## config.mk

```make
export PLATFORM = ihp-sg13g2
export DESIGN_NAME = uart_frame_loader_flat
export DESIGN_NICKNAME = d
export VERILOG_FILES = /design/src/rtl/uart_frame_loader_pkg.sv /design/src/rtl/uart_frame_loader_if.sv /design/src/rtl/uart_frame_loader_gap_timer.sv /design/src/rtl/uart_frame_loader.sv /design/src/flat_wrapper.sv
export SDC_FILE = /design/constraint.sdc
export NUM_CORES = 1
export LEC_CHECK = 0
export ABC_AREA = 1
export BUFFER_PORTS_ARGS = -buffer_cell sg13g2_buf_4
export CORE_UTILIZATION = 45
export CTS_BUF_LIST = sg13g2_buf_16
export CTS_CLUSTER_SIZE = 4
export DETAILED_ROUTE_END_ITERATION = 7
export PLACE_DENSITY = 0.64
export SYNTH_ARGS = -nofsm -noshare
export SYNTH_HDL_FRONTEND = slang
export SYNTH_HIERARCHICAL = 1
export SYNTH_SLANG_ARGS = --single-unit
```

## constraint.sdc

```tcl
create_clock -name clk -period 1.9 [get_ports clk]
set_input_delay 0.19 -clock clk [delete_from_list [all_inputs] [get_ports clk]]
set_output_delay 0.19 -clock clk [all_outputs]
set_load 0.03 [all_outputs]
```

## src/rtl/uart_frame_loader_pkg.sv

```systemverilog
// uart_frame_loader_pkg: one-hot state encoding, default timing and byte/sample width relation shared by the frame loader
package uart_frame_loader_pkg;
  typedef enum logic [4:0] {
    S_IDLE  = 5'b00001,
    S_LO    = 5'b00010,
    S_HI    = 5'b00100,
    S_START = 5'b01000,
    S_WAIT  = 5'b10000
  } state_t;
  localparam int BYTE_W_DEF = 8;
  localparam int T_GAP_DEF = 52070;
  function automatic int sample_w(input int byte_w);
    return 2 * byte_w;
  endfunction
endpackage

```

## src/rtl/uart_frame_loader_if.sv

```systemverilog
// uart_frame_loader_if: rx byte in (rx_data_i/rx_done_i), buffer write out (wr_en_o/wr_addr_o/wr_data_o), fft handshake (fft_start_o/fft_done_i), status (busy_o/gap_err_o/drop_o)
interface uart_frame_loader_if import uart_frame_loader_pkg::*; #(
  parameter int BYTE_W = BYTE_W_DEF,
  parameter int SIZE = 5
);
  logic [BYTE_W-1:0] rx_data_i;
  logic rx_done_i;
  logic wr_en_o;
  logic [SIZE-1:0] wr_addr_o;
  logic [sample_w(BYTE_W)-1:0] wr_data_o;
  logic fft_start_o;
  logic fft_done_i;
  logic busy_o;
  logic gap_err_o;
  logic drop_o;
  modport master (
    output rx_data_i, rx_done_i, fft_done_i,
    input  wr_en_o, wr_addr_o, wr_data_o, fft_start_o, busy_o, gap_err_o, drop_o
  );
  modport slave (
    input  rx_data_i, rx_done_i, fft_done_i,
    output wr_en_o, wr_addr_o, wr_data_o, fft_start_o, busy_o, gap_err_o, drop_o
  );
endinterface

```

## src/rtl/uart_frame_loader_gap_timer.sv

```systemverilog
// uart_frame_loader_gap_timer: saturating inter-byte gap counter (clk, rst, enable, clear in; expire out while count==T_GAP)
module uart_frame_loader_gap_timer import uart_frame_loader_pkg::*; #(
  parameter int T_GAP = T_GAP_DEF
) (
  input  logic clk,
  input  logic rst,
  input  logic enable,
  input  logic clear,
  output logic expire
);
  localparam int W = $clog2(T_GAP + 1);
  logic [W-1:0] cnt;
  always_ff @(posedge clk or posedge rst)
    if (rst) cnt <= '0;
    else cnt <= (!enable || clear) ? '0 : (cnt == W'(T_GAP)) ? cnt : cnt + 1'b1;
  assign expire = enable && cnt == W'(T_GAP);
endmodule

```

## src/rtl/uart_frame_loader.sv

```systemverilog
// uart_frame_loader: pairs rx bytes into samples written to buffer 0..N-1, starts the fft and waits for done (clk, rst, bus slave modport)
module uart_frame_loader import uart_frame_loader_pkg::*; #(
  parameter int BYTE_W = BYTE_W_DEF,
  parameter int N = 32,
  parameter int SIZE = 5,
  parameter int T_GAP = T_GAP_DEF
) (
  input  logic clk,
  input  logic rst,
  uart_frame_loader_if.slave bus
);
  state_t st;
  logic [SIZE-1:0] idx;
  logic [BYTE_W-1:0] lo_byte;
  logic gap_en;
  logic expire;
  assign gap_en = st == S_HI || (st == S_LO && idx != '0);
  uart_frame_loader_gap_timer #(.T_GAP(T_GAP)) u_gap_timer (
    .clk(clk),
    .rst(rst),
    .enable(gap_en),
    .clear(bus.rx_done_i),
    .expire(expire)
  );
  always_ff @(posedge clk or posedge rst)
    if (rst) begin
      st <= S_LO;
      idx <= '0;
      lo_byte <= '0;
      bus.wr_en_o <= 1'b0;
      bus.wr_addr_o <= '0;
      bus.wr_data_o <= '0;
      bus.fft_start_o <= 1'b0;
      bus.busy_o <= 1'b0;
      bus.gap_err_o <= 1'b0;
      bus.drop_o <= 1'b0;
    end else begin
      bus.wr_en_o <= 1'b0;
      bus.fft_start_o <= 1'b0;
      bus.gap_err_o <= 1'b0;
      bus.drop_o <= 1'b0;
      case (st)
        S_LO:
          if (bus.rx_done_i) begin
            lo_byte <= bus.rx_data_i;
            bus.busy_o <= 1'b1;
            st <= S_HI;
          end else if (expire) begin
            bus.gap_err_o <= 1'b1;
            bus.busy_o <= 1'b0;
            idx <= '0;
          end
        S_HI:
          if (bus.rx_done_i) begin
            bus.wr_en_o <= 1'b1;
            bus.wr_addr_o <= idx;
            bus.wr_data_o <= {bus.rx_data_i, lo_byte};
            idx <= (idx == SIZE'(N - 1)) ? '0 : idx + 1'b1;
            st <= (idx == SIZE'(N - 1)) ? S_START : S_LO;
          end else if (expire) begin
            bus.gap_err_o <= 1'b1;
            bus.busy_o <= 1'b0;
            idx <= '0;
            st <= S_LO;
          end
        S_START: begin
          bus.fft_start_o <= 1'b1;
          bus.drop_o <= bus.rx_done_i;
          st <= S_WAIT;
        end
        S_WAIT: begin
          bus.drop_o <= bus.rx_done_i;
          if (bus.fft_done_i) begin
            bus.busy_o <= 1'b0;
            st <= S_LO;
          end
        end
        default: begin
          idx <= '0;
          bus.busy_o <= 1'b0;
          st <= S_LO;
        end
      endcase
    end
endmodule

```

## src/flat_wrapper.sv

```systemverilog
// flat-port wrapper written by rule: the top's interface ports become plain ports
module uart_frame_loader_flat import uart_frame_loader_pkg::*;
#(
  parameter int BYTE_W = BYTE_W_DEF,
  parameter int N = 32,
  parameter int SIZE = 5,
  parameter int T_GAP = T_GAP_DEF
)
  (clk, rst, bus_rx_data_i, bus_rx_done_i, bus_fft_done_i, bus_wr_en_o, bus_wr_addr_o, bus_wr_data_o, bus_fft_start_o, bus_busy_o, bus_gap_err_o, bus_drop_o);
  uart_frame_loader_if #(.BYTE_W(BYTE_W), .SIZE(SIZE)) bus_i ();
  input  logic clk;
  input  logic rst;
  input wire logic [$bits(bus_i.rx_data_i)-1:0] bus_rx_data_i;
  input wire logic [$bits(bus_i.rx_done_i)-1:0] bus_rx_done_i;
  input wire logic [$bits(bus_i.fft_done_i)-1:0] bus_fft_done_i;
  output wire logic [$bits(bus_i.wr_en_o)-1:0] bus_wr_en_o;
  output wire logic [$bits(bus_i.wr_addr_o)-1:0] bus_wr_addr_o;
  output wire logic [$bits(bus_i.wr_data_o)-1:0] bus_wr_data_o;
  output wire logic [$bits(bus_i.fft_start_o)-1:0] bus_fft_start_o;
  output wire logic [$bits(bus_i.busy_o)-1:0] bus_busy_o;
  output wire logic [$bits(bus_i.gap_err_o)-1:0] bus_gap_err_o;
  output wire logic [$bits(bus_i.drop_o)-1:0] bus_drop_o;
  assign bus_i.rx_data_i = bus_rx_data_i;
  assign bus_i.rx_done_i = bus_rx_done_i;
  assign bus_i.fft_done_i = bus_fft_done_i;
  assign bus_wr_en_o = bus_i.wr_en_o;
  assign bus_wr_addr_o = bus_i.wr_addr_o;
  assign bus_wr_data_o = bus_i.wr_data_o;
  assign bus_fft_start_o = bus_i.fft_start_o;
  assign bus_busy_o = bus_i.busy_o;
  assign bus_gap_err_o = bus_i.gap_err_o;
  assign bus_drop_o = bus_i.drop_o;
  uart_frame_loader #(.BYTE_W(BYTE_W), .N(N), .SIZE(SIZE), .T_GAP(T_GAP)) u_core (.clk(clk), .rst(rst), .bus(bus_i));
endmodule
```

==> results.cfg, run 1 <==
[worst_setup_path]
reg2reg_depth = 14
rrSetupSlack_ps = 270
timing.rr.end = u_core/idx[0]$_DFFE_PP0P_
crit_cells = 14
regToRegStartpoint = u_core/st[3]$_DFFE_PP0P_
worst-path-max-fanout = 5
cp-start-kind = flop
crit_chain = nor2_2 > nand2_2 > nand2_1 > inv_1 > a21oi_1 > nand3_1 > nor4_1 > inv_1 > nand3_1 > inv_1 > o21ai_1 > nand2_1 > nand2_1 > nand2_1
startpoint = u_core/st[3]$_DFFE_PP0P_
required_ps = 1990
cp.arrival_ps = 1720
path_class = reg -> reg
worst-path-buf-inv = 3
max_stage_delay_ps = 270
path_delay_family = simple AND/OR/NAND/NOR gates
worst_setup_path_end_kind = flop
cp-endpoint = u_core/idx[0]$_DFFE_PP0P_
path_common_cell = nand2_1
critPathSlowestCell = nor4_1

[cells_and_area]
drive_gt1_frac = 0.215
diodes = 0
nNetsFinal = 385
stdcell_area_um2 = 6390
layout_common_cells = dfrbpq_1 (59), inv_1 (48), nand2_1 (47)
area_growth_pct = 26.8
layout_commonest_cell = dfrbpq_1
fillerInstances = 581
finalNonFillerCells = 376

[clock_tree]
postCtsSetupBuffers = 0
clk_path_buf_depth = 2
cts.htree.levels = 4
cts_buffers = 17
cts_tree = built
cts_root_buf = buf_16
clock_sinks = 59
cts_resized = 0
insertion_delay_ps = 210
clk_transition_reported_paths_ps = 20
cts_hold_buf = 0

[timing]
setup_tns_ps = 0
min_period_over_period = 0.859
whs_ps = 150
min_period_ps = 1630
tightest_slew_ps = 267
drv_fanout = 1
setup_violations = 0
final_hold_viol_count = 0
clock_skew_ps = 6.39
max_freq_mhz = 613
slew_violations = 0
rsz0062_at_grt = false
maxSlewHeadroom = 0.893

[yosys]
seq_area_frac_synth = 0.573
synth_largest_area_cell = dfrbpq_1
synth_top_area_share = 0.573
synthCells = 305
synthSimpleGateAreaFrac = 0.254
synth_comb_area_leader = simple AND/OR/NAND/NOR gates
ys_seq_elements = 59
syn_area_per_cell_um2 = 16.5
syn_nets = 317
yosysWarningCount = 5
synth_xor_xnor_area_share = 0
yosysUniqueCellTypes = 21
syn_area_um2 = 5040
netlist_top_cells_area = dfrbpq_1 (57%), nand2_1 (6.8%), nor2_1 (5.3%)
synth_compound_area_frac = 0.0738
synth.area.mux_share = 0.0288

[power_and_ir_drop]
leakage_nw = 313
p_per_area_nw_per_um2 = 779
max-vdd-ir-drop_uv = 6080

[floorplan]
taps = 0
start_util = 0.470
die_y_um = 141
die_w_um = 141
dieArea_um2 = 19800
design.core.area_um2 = 10700
num_rows = 27
io_pins = 38

[drt]
wl_metal2_um = 4200
dr.first_iter.drc_count = 71
ant_nets = 0
wl_metal4_um = 62
wl_metal3_um = 3750
drcViolationCount = 0
avgViaCountPerCell = 5.63
num_vias = 2117
drt_pre_antenna_iters = 4
wl_um = 8010
post_drt_wl_per_cell_um = 21.3

[status]
outcome = complete, but fails checks
violations = fanout limit

[grt]
grt_usage = 0.0614
first_global_vias = 2269
grt-ovfl-total = 0
grt_max_degree = 17
antenna_found_initial = 0
grt_pass1_wl_um = 13400

[hold_path]
hold_class = in -> reg

[placed_design]
place_inst = 354
port_buffers = 37
dpl-instance-area_um2 = 5590
gp_congestion = 0.491
hpwl_um = 6210

[job]
drv_cap = 0
power by group:
group / switching, W / internal (W)
Combinational: 0.000550 / 0.000412
Clock: 0.000460 / 0.00129
Sequential: 0.000110 / 0.00215
Total: 0.00112 / 0.00386
worst min-delay path, stage by stage:
cell and delay (ps):
buf_4 60, nand2_1 40, o21ai_1 40
registers in the layout, summed over array words and instances (netlist names):
name	count
u_core/bus.busy_o	1
u_core/bus.wr_addr_o	5
u_core/bus.gap_err_o	1
u_core/bus.wr_data_o	16
u_core/bus.wr_en_o	1
u_core/bus.drop_o	1
u_core/lo_byte	8
u_core/u_gap_timer/cnt	16
u_core/st	4
u_core/idx	5
u_core/bus.fft_start_o	1
metal layers:
| metal | up-vias | GRT usage | part of all wire |
|---|---|---|---|
| Metal3 | 10 | 0.105 | 0.47 |
| Metal5 | - | 0 | 0 |
| Metal2 | 946 | 0.144 | 0.52 |
| Metal4 | 0 | 0 | 0.0077 |
| Metal1 | 1161 | - | - |
cell families (layout without fill, tap and decap cells):
group                  after synthesis  after routing
and+or+nand+nor                    148            148
DFF                                 59             59
buffers and inverters               49            120
AOI/OAI and AO/OA                   41             41
muxes                                8              8
layout make-up:
| class | count | area (um2) | area share |
|---|---|---|---|
| flip-flops and latches | 59 | 2890 | 0.452 |
| multi-input cells | 197 | 1800 | 0.282 |
| inverters | 44 | 241 | 0.0378 |
| repair buffers | 54 | 662 | 0.104 |
| clock inverters | 5 | 27.2 | 0.00426 |
| clock buffers | 17 | 771 | 0.121 |
synth_stat cells:
cell and number:
a21oi_1 22, and2_1 2, buf_4 1, buf_8 4, dfrbpq_1 59, inv_1 43, inv_2 1, mux2_1 8
nand2_1 47, nand2_2 10, nand2b_1 5, nand3_1 11, nand3b_1 3, nand4_1 3, nor2_1 37, nor2_2 10
nor2b_1 5, nor3_1 8, nor3_2 5, nor4_1 2, o21ai_1 19
worst min-delay path by stage:
| stage | start | to | slack [ps] | depth (start not counted) |
|---|---|---|---|---|
| 2_1_floorplan | u_core/lo_byte[5]$_DFFE_PP0P_ | u_core/bus.wr_data_o[5]$_DFFE_PP0P_ | 270 | 2 |
| 5_1_grt | bus_rx_data_i[5] | u_core/lo_byte[5]$_DFFE_PP0P_ | 140 | 3 |
| 3_5_place_dp | u_core/lo_byte[0]$_DFFE_PP0P_ | u_core/bus.wr_data_o[0]$_DFFE_PP0P_ | 290 | 2 |
| 6_report | bus_rx_data_i[2] | u_core/lo_byte[2]$_DFFE_PP0P_ | 150 | 3 |
| 3_3_place_gp | u_core/lo_byte[0]$_DFFE_PP0P_ | u_core/bus.wr_data_o[0]$_DFFE_PP0P_ | 280 | 2 |
| 4_1_cts | bus_rx_data_i[5] | u_core/lo_byte[5]$_DFFE_PP0P_ | 130 | 3 |
stage by stage:
step           power [W]  setup slack, ps  utilization
2_1_floorplan    0.00286              423            -
3_5_place_dp     0.00325              280        0.521
4_1_cts          0.00502              246        0.596
6_report         0.00498              269        0.596
3_3_place_gp     0.00324              388        0.521
5_1_grt          0.00517             17.1        0.596
(Power assumes the default switching activity.)
==> inputs of run 2 (changes only) <==
--- a/config.mk
+++ b/config.mk
@@ -11,8 +11,7 @@
 export CTS_BUF_LIST = sg13g2_buf_16
 export CTS_CLUSTER_SIZE = 4
 export DETAILED_ROUTE_END_ITERATION = 7
-export PLACE_DENSITY = 0.64
+export PLACE_DENSITY = 0.65
 export SYNTH_ARGS = -nofsm -noshare
 export SYNTH_HDL_FRONTEND = slang
-export SYNTH_HIERARCHICAL = 1
 export SYNTH_SLANG_ARGS = --single-unit
==> results.cfg, run 2 <==
[status]
outcome = complete, but fails checks
violations = fanout limit

[worst_setup_path]
worst-path-buf-inv = 2
path_class = reg -> reg
cp.arrival_ps = 1340
required_ps = 1980
critPathSlowestCell = buf_1
max_stage_delay_ps = 220
crit_chain = nor2_2 > nor2b_2 > nand2_1 > buf_1 > buf_1 > mux2_1
worst_setup_path_end_kind = flop
path_common_cell = buf_1
path_delay_family = buffers and inverters
cp-start-kind = flop
worst-path-max-fanout = 8

[cells_and_area]
drive_gt1_frac = 0.199
multi_input_area_um2 = 1640
diodes = 0
fillerInstances = 557
nNetsFinal = 371
layout_common_cells = dfrbpq_1 (59), nand2_1 (56), inv_1 (44)
layout_commonest_cell = dfrbpq_1
area_growth_pct = 28.4
post-route-util = 0.592
register_area_um2 = 2890
largestRegisters = u_core.bus.wr_data_o x16, u_core.u_gap_timer.cnt x16, u_core.lo_byte x8

[yosys]
seq_area_frac_synth = 0.595
synth_top_area_share = 0.595
yosysMostFrequentCell = dfrbpq_1
syn_area_per_cell_um2 = 16.6
syn_area_um2 = 4860
syn_nets = 305
synth_largest_area_cell = dfrbpq_1
ys.flop_type = dfrbpq_1
ys_seq_elements = 59
yosysWarningCount = 1
yosysUniqueCellTypes = 24
synth_common_cells = dfrbpq_1 (59), nand2_1 (56), inv_1 (39)
synthCells = 293
netlist_top_cells_area = dfrbpq_1 (59%), nand2_1 (8.4%), nor2_1 (5.5%)

[floorplan]
start_util = 0.461
taps = 0
die_y_um = 139
io_pins = 38
dieArea_um2 = 19300
die_w_um = 139
num_rows = 27
design.core.area_um2 = 10500

[clock_tree]
insertion_delay_ps = 220
clk_transition_reported_paths_ps = 20
clock_sinks = 59
clk_path_buf_depth = 2
cts_tree = built
cts_hold_buf = 0
cts_resized = 0
cts_buffers = 17
cts.htree.levels = 4
postCtsSetupBuffers = 0
cts_root_buf = buf_16

[drt]
post_drt_wl_per_cell_um = 21.0
avgViaCountPerCell = 5.54
num_vias = 2006
ant_nets = 0
wl_um = 7600
dr.first_iter.drc_count = 106
drt_pre_antenna_iters = 4
drcViolationCount = 0

[timing]
tightest_slew_ps = 229
final_hold_viol_count = 0
layout_setup_ws_ps = 644
min_period_over_period = 0.661
rsz0062_at_grt = false
clock_skew_ps = 18.4
setup_violations = 0
max_freq_mhz = 796
drv_fanout = 1
slew_violations = 0
maxSlewHeadroom = 0.909
setup_tns_ps = 0
min_period_ps = 1260

[grt]
grt_max_degree = 17
grt-ovfl-total = 0
grt_usage = 0.0589
antenna_found_initial = 0
grt_pass1_wl_um = 12700
first_global_vias = 2147

[power_and_ir_drop]
leakage_nw = 314
p_per_area_nw_per_um2 = 760
max-vdd-ir-drop_uv = 7560

[placed_design]
hpwl_um = 5830
dp_slack_ps = 667
port_buffers = 37
gp_congestion = 0.482

[job]
drv_cap = 0

[hold_path]
hold_class = in -> reg
run 2: cell types whose count changed in the layout (fill, tap and decap cells not counted), moves of 4 or more:
cell     before  now
nor3_1        8   13
nor2_2       10    2
inv_1        48   44
nand3_1      11    6
o21ai_1      19   25
nand2_1      47   56
a21oi_1      22   12
run 2: kinds of logic (layout without fill, tap and decap cells):
logic type | count (synthesis) | in the layout | share of synthesized area
compound gates | 39 | 39 | 0.0735
mux | 10 | 10 | 0.0373
simple gates | 135 | 135 | 0.226
flops | 59 | 59 | 0.595
buf+inv | 50 | 119 | 0.0680
run 2: path summary, 6_finish.rpt:
kind,start,endpoint,slack (ps),depth (start not counted)
max,u_core.st[4]$_DFFE_PP0P_,u_core.bus.wr_data_o[3]$_DFFE_PP0P_,640,6
max reg2reg,u_core.st[4]$_DFFE_PP0P_,u_core.bus.wr_data_o[3]$_DFFE_PP0P_,640,6
min,bus_rx_data_i[4],u_core.lo_byte[4]$_DFFE_PP0P_,180,3
min reg2reg,u_core.bus.wr_addr_o[3]$_DFFE_PP0P_,u_core.bus.wr_addr_o[3]$_DFFE_PP0P_,290,2
min in group asynchronous,rst,u_core.idx[3]$_DFFE_PP0P_,290,2
max in group asynchronous,rst,u_core.bus.wr_data_o[0]$_DFFE_PP0P_,1060,4
run 2: worst reg2reg max path, stage delays in order (launching register included):
cell	delay, ps
dfrbpq_1	190
nor2_2	70
nor2b_2	120
nand2_1	200
buf_1	220
buf_1	180
mux2_1	160
run 2: power by group:
| part | internal (W) | switching [W] | total (W) |
|---|---|---|---|
| clock | 0.00129 | 0.000456 | 0.00175 |
| combinational | 0.000341 | 0.000448 | 0.000788 |
| sequential | 0.00209 | 0.000114 | 0.00220 |
| total | 0.00373 | 0.00102 | 0.00474 |
run 2: area by class of cell:
type | instances | area share
multi-input combinational | 184 | 0.263
clock inverter | 5 | 0.00436
timing repair buffer | 54 | 0.106
inverter | 43 | 0.0398
clock buffer | 17 | 0.124
sequential | 59 | 0.463
run 2: per-layer routing:
metal,vias up,GRT usage,part of all wire,wire length (um)
Metal5,-,0,0,0
Metal4,0,0,0.017,126
Metal3,21,0.0901,0.43,3260
Metal2,871,0.153,0.55,4220
Metal1,1114,-,-,-
run 2: metrics by stage:
step	power [W]	cells	area, um2	hold WS, ps
after floorplan	0.00270	293	4860	261
after global placement	0.00301	340	5440	282
after detailed placement	0.00302	340	5440	285
after CTS	0.00478	362	6240	165
after global routing	0.00493	362	6240	161
final	0.00474	362	6240	178
==> inputs of run 3 (changes only) <==
==> constraint.sdc (replaced) <==
create_clock -name clk -period 1.2 [get_ports clk]
set_input_delay 0.12 -clock clk [delete_from_list [all_inputs] [get_ports clk]]
set_output_delay 0.12 -clock clk [all_outputs]
set_load 0.03 [all_outputs]
==> results.cfg, run 3 (same netlist as run 2, synthesis figures left out) <==
[clock_tree]
insertion_delay_ps = 210
cts_hold_buf = 0
clock_sinks = 59
cts.htree.levels = 4
cts_root_buf = buf_16
cts_buffers = 17
cts_tree = built
clk_path_buf_depth = 2
clk_transition_reported_paths_ps = 20

[grt]
first_global_vias = 2172
grt-ovfl-total = 0
antenna_found_initial = 0
grt_pass1_wl_um = 13300
grt_max_degree = 17
grt_usage = 0.0623

[timing]
drv_fanout = 1
layout_setup_ws_ps = 127
max_freq_mhz = 932
setup_violations = 0
final_hold_viol_count = 0
min_period_ps = 1070
min_period_over_period = 0.894
tightest_slew_ps = 222
whs_ps = 103
maxSlewHeadroom = 0.911
clock_skew_ps = 7.03
slew_violations = 0

[worst_setup_path]
cp.arrival_ps = 1140
worst_setup_path_end_kind = flop
critPathSlowestCell = dfrbpq_1
crit_chain = nor2_2 > and2_1 > nand2_1 > nand2_1 > nand2_2 > buf_2 > nor3_1
worst-path-max-fanout = 8
cp-start-kind = flop
required_ps = 1270
path_common_cell = nand2_1
max_stage_delay_ps = 180
path_class = reg -> reg

[cells_and_area]
largestRegisters = u_core.bus.wr_data_o x16, u_core.u_gap_timer.cnt x16, u_core.lo_byte x8
drive_gt1_frac = 0.211
layout_commonest_cell = dfrbpq_1
area_growth_pct = 30.7
layout_common_cells = dfrbpq_1 (58), nand2_1 (56), inv_1 (43)
diodes = 0
nNetsFinal = 383

[power_and_ir_drop]
pwr-share-clk = 0.367
p_seq_frac = 0.462
p_per_area_nw_per_um2 = 1190
power_switching_share = 0.215
p_int_w = 0.00592
power.switching_w = 0.00162
combPwrFrac = 0.171
max-vdd-ir-drop_uv = 9940
leakage_nw = 309

[floorplan]
num_rows = 27
dieArea_um2 = 19300
io_pins = 38
start_util = 0.461
die_w_um = 139
die_y_um = 139
design.core.area_um2 = 10500
taps = 0

[status]
outcome = complete, but fails checks
violations = fanout limit

[drt]
drcViolationCount = 0
dr.first_iter.drc_count = 116
drt_pre_antenna_iters = 4
num_vias = 2062
avgViaCountPerCell = 5.51
post_drt_wl_per_cell_um = 21.1
wl_um = 7890
highest_layer = Metal4
ant_nets = 0
wl_metal3_um = 3510
wl_metal4_um = 81
wl_metal2_um = 4300

[job]
drv_cap = 0

[placed_design]
hpwl_um = 6040
port_buffers = 37
dp_slack_ps = 88.8
gp_congestion = 0.481

[hold_path]
hold_class = in -> reg
-- run 3: what timing repair did --
| action | CTS | global route |
|---|---|---|
| resized for setup | 0 | 1 |
| setup buffers | 0 | 6 |
| setup endpoints to repair | 0 | 12 |
-- run 3: critical path: cells and delay by family (launching register included) --
kind | cells | cell delay (ps)
simple gates | 6 | 600
flops | 1 | 180
buf+inv | 1 | 150
-- run 3: worst paths after layout --
kind	startpoint	to	slack (ps)	cells after the start
setup reg to reg	u_core.st[4]$_DFFE_PP0P_	u_core.u_gap_timer.cnt[6]$_DFFE_PP0P_	130	7
min in group asynchronous	rst	u_core.bus.wr_addr_o[4]$_DFFE_PP0P_	260	3
hold reg to reg	u_core.bus.wr_addr_o[3]$_DFFE_PP0P_	u_core.bus.wr_addr_o[3]$_DFFE_PP0P_	290	2
max in group asynchronous	rst	u_core.bus.drop_o$_DFF_PP0_	650	4
hold / removal	bus_rx_data_i[7]	u_core.lo_byte[7]$_DFFE_PP0P_	100	3
setup / recovery	u_core.st[4]$_DFFE_PP0P_	u_core.u_gap_timer.cnt[6]$_DFFE_PP0P_	130	7
-- run 3: power by group through the flow --
| stage | combinational (W) | clock [W] | sequential, W |
|---|---|---|---|
| 2_1_floorplan | 0.000577 | 0 | 0.00370 |
| 3_3_place_gp | 0.00129 | 0 | 0.00350 |
| 3_5_place_dp | 0.00131 | 0 | 0.00350 |
| 4_1_cts | 0.00130 | 0.00281 | 0.00349 |
| 5_1_grt | 0.00142 | 0.00290 | 0.00353 |
| 6_report | 0.00129 | 0.00277 | 0.00348 |
-- run 3: through the flow --
step	setup TNS [ps]	cells	utilization	power, W	instance area, um2
2_1_floorplan	0	293	-	0.00428	4860
3_5_place_dp	0	346	0.523	0.00481	5500
3_3_place_gp	0	346	0.523	0.00479	5500
6_report	0	374	0.603	0.00755	6350
4_1_cts	0	368	0.598	0.00760	6300
5_1_grt	-18.6	374	0.603	0.00785	6350
-- run 3: cell type report --
cell class,count,area [um2]
Inverter,43,250
Fill cell,552,4180
Timing Repair Buffer,66,769
Clock inverter,5,27.2
Clock buffer,17,771
Multi-Input combinational cell,184,1640
Sequential cell,59,2890
-- run 3: per-layer routing --
metal / GRT usage / up-vias
Metal1: - / 1140
Metal2: 0.158 / 905
Metal3: 0.0988 / 17
Metal4: 0 / 0
Metal5: 0 / -
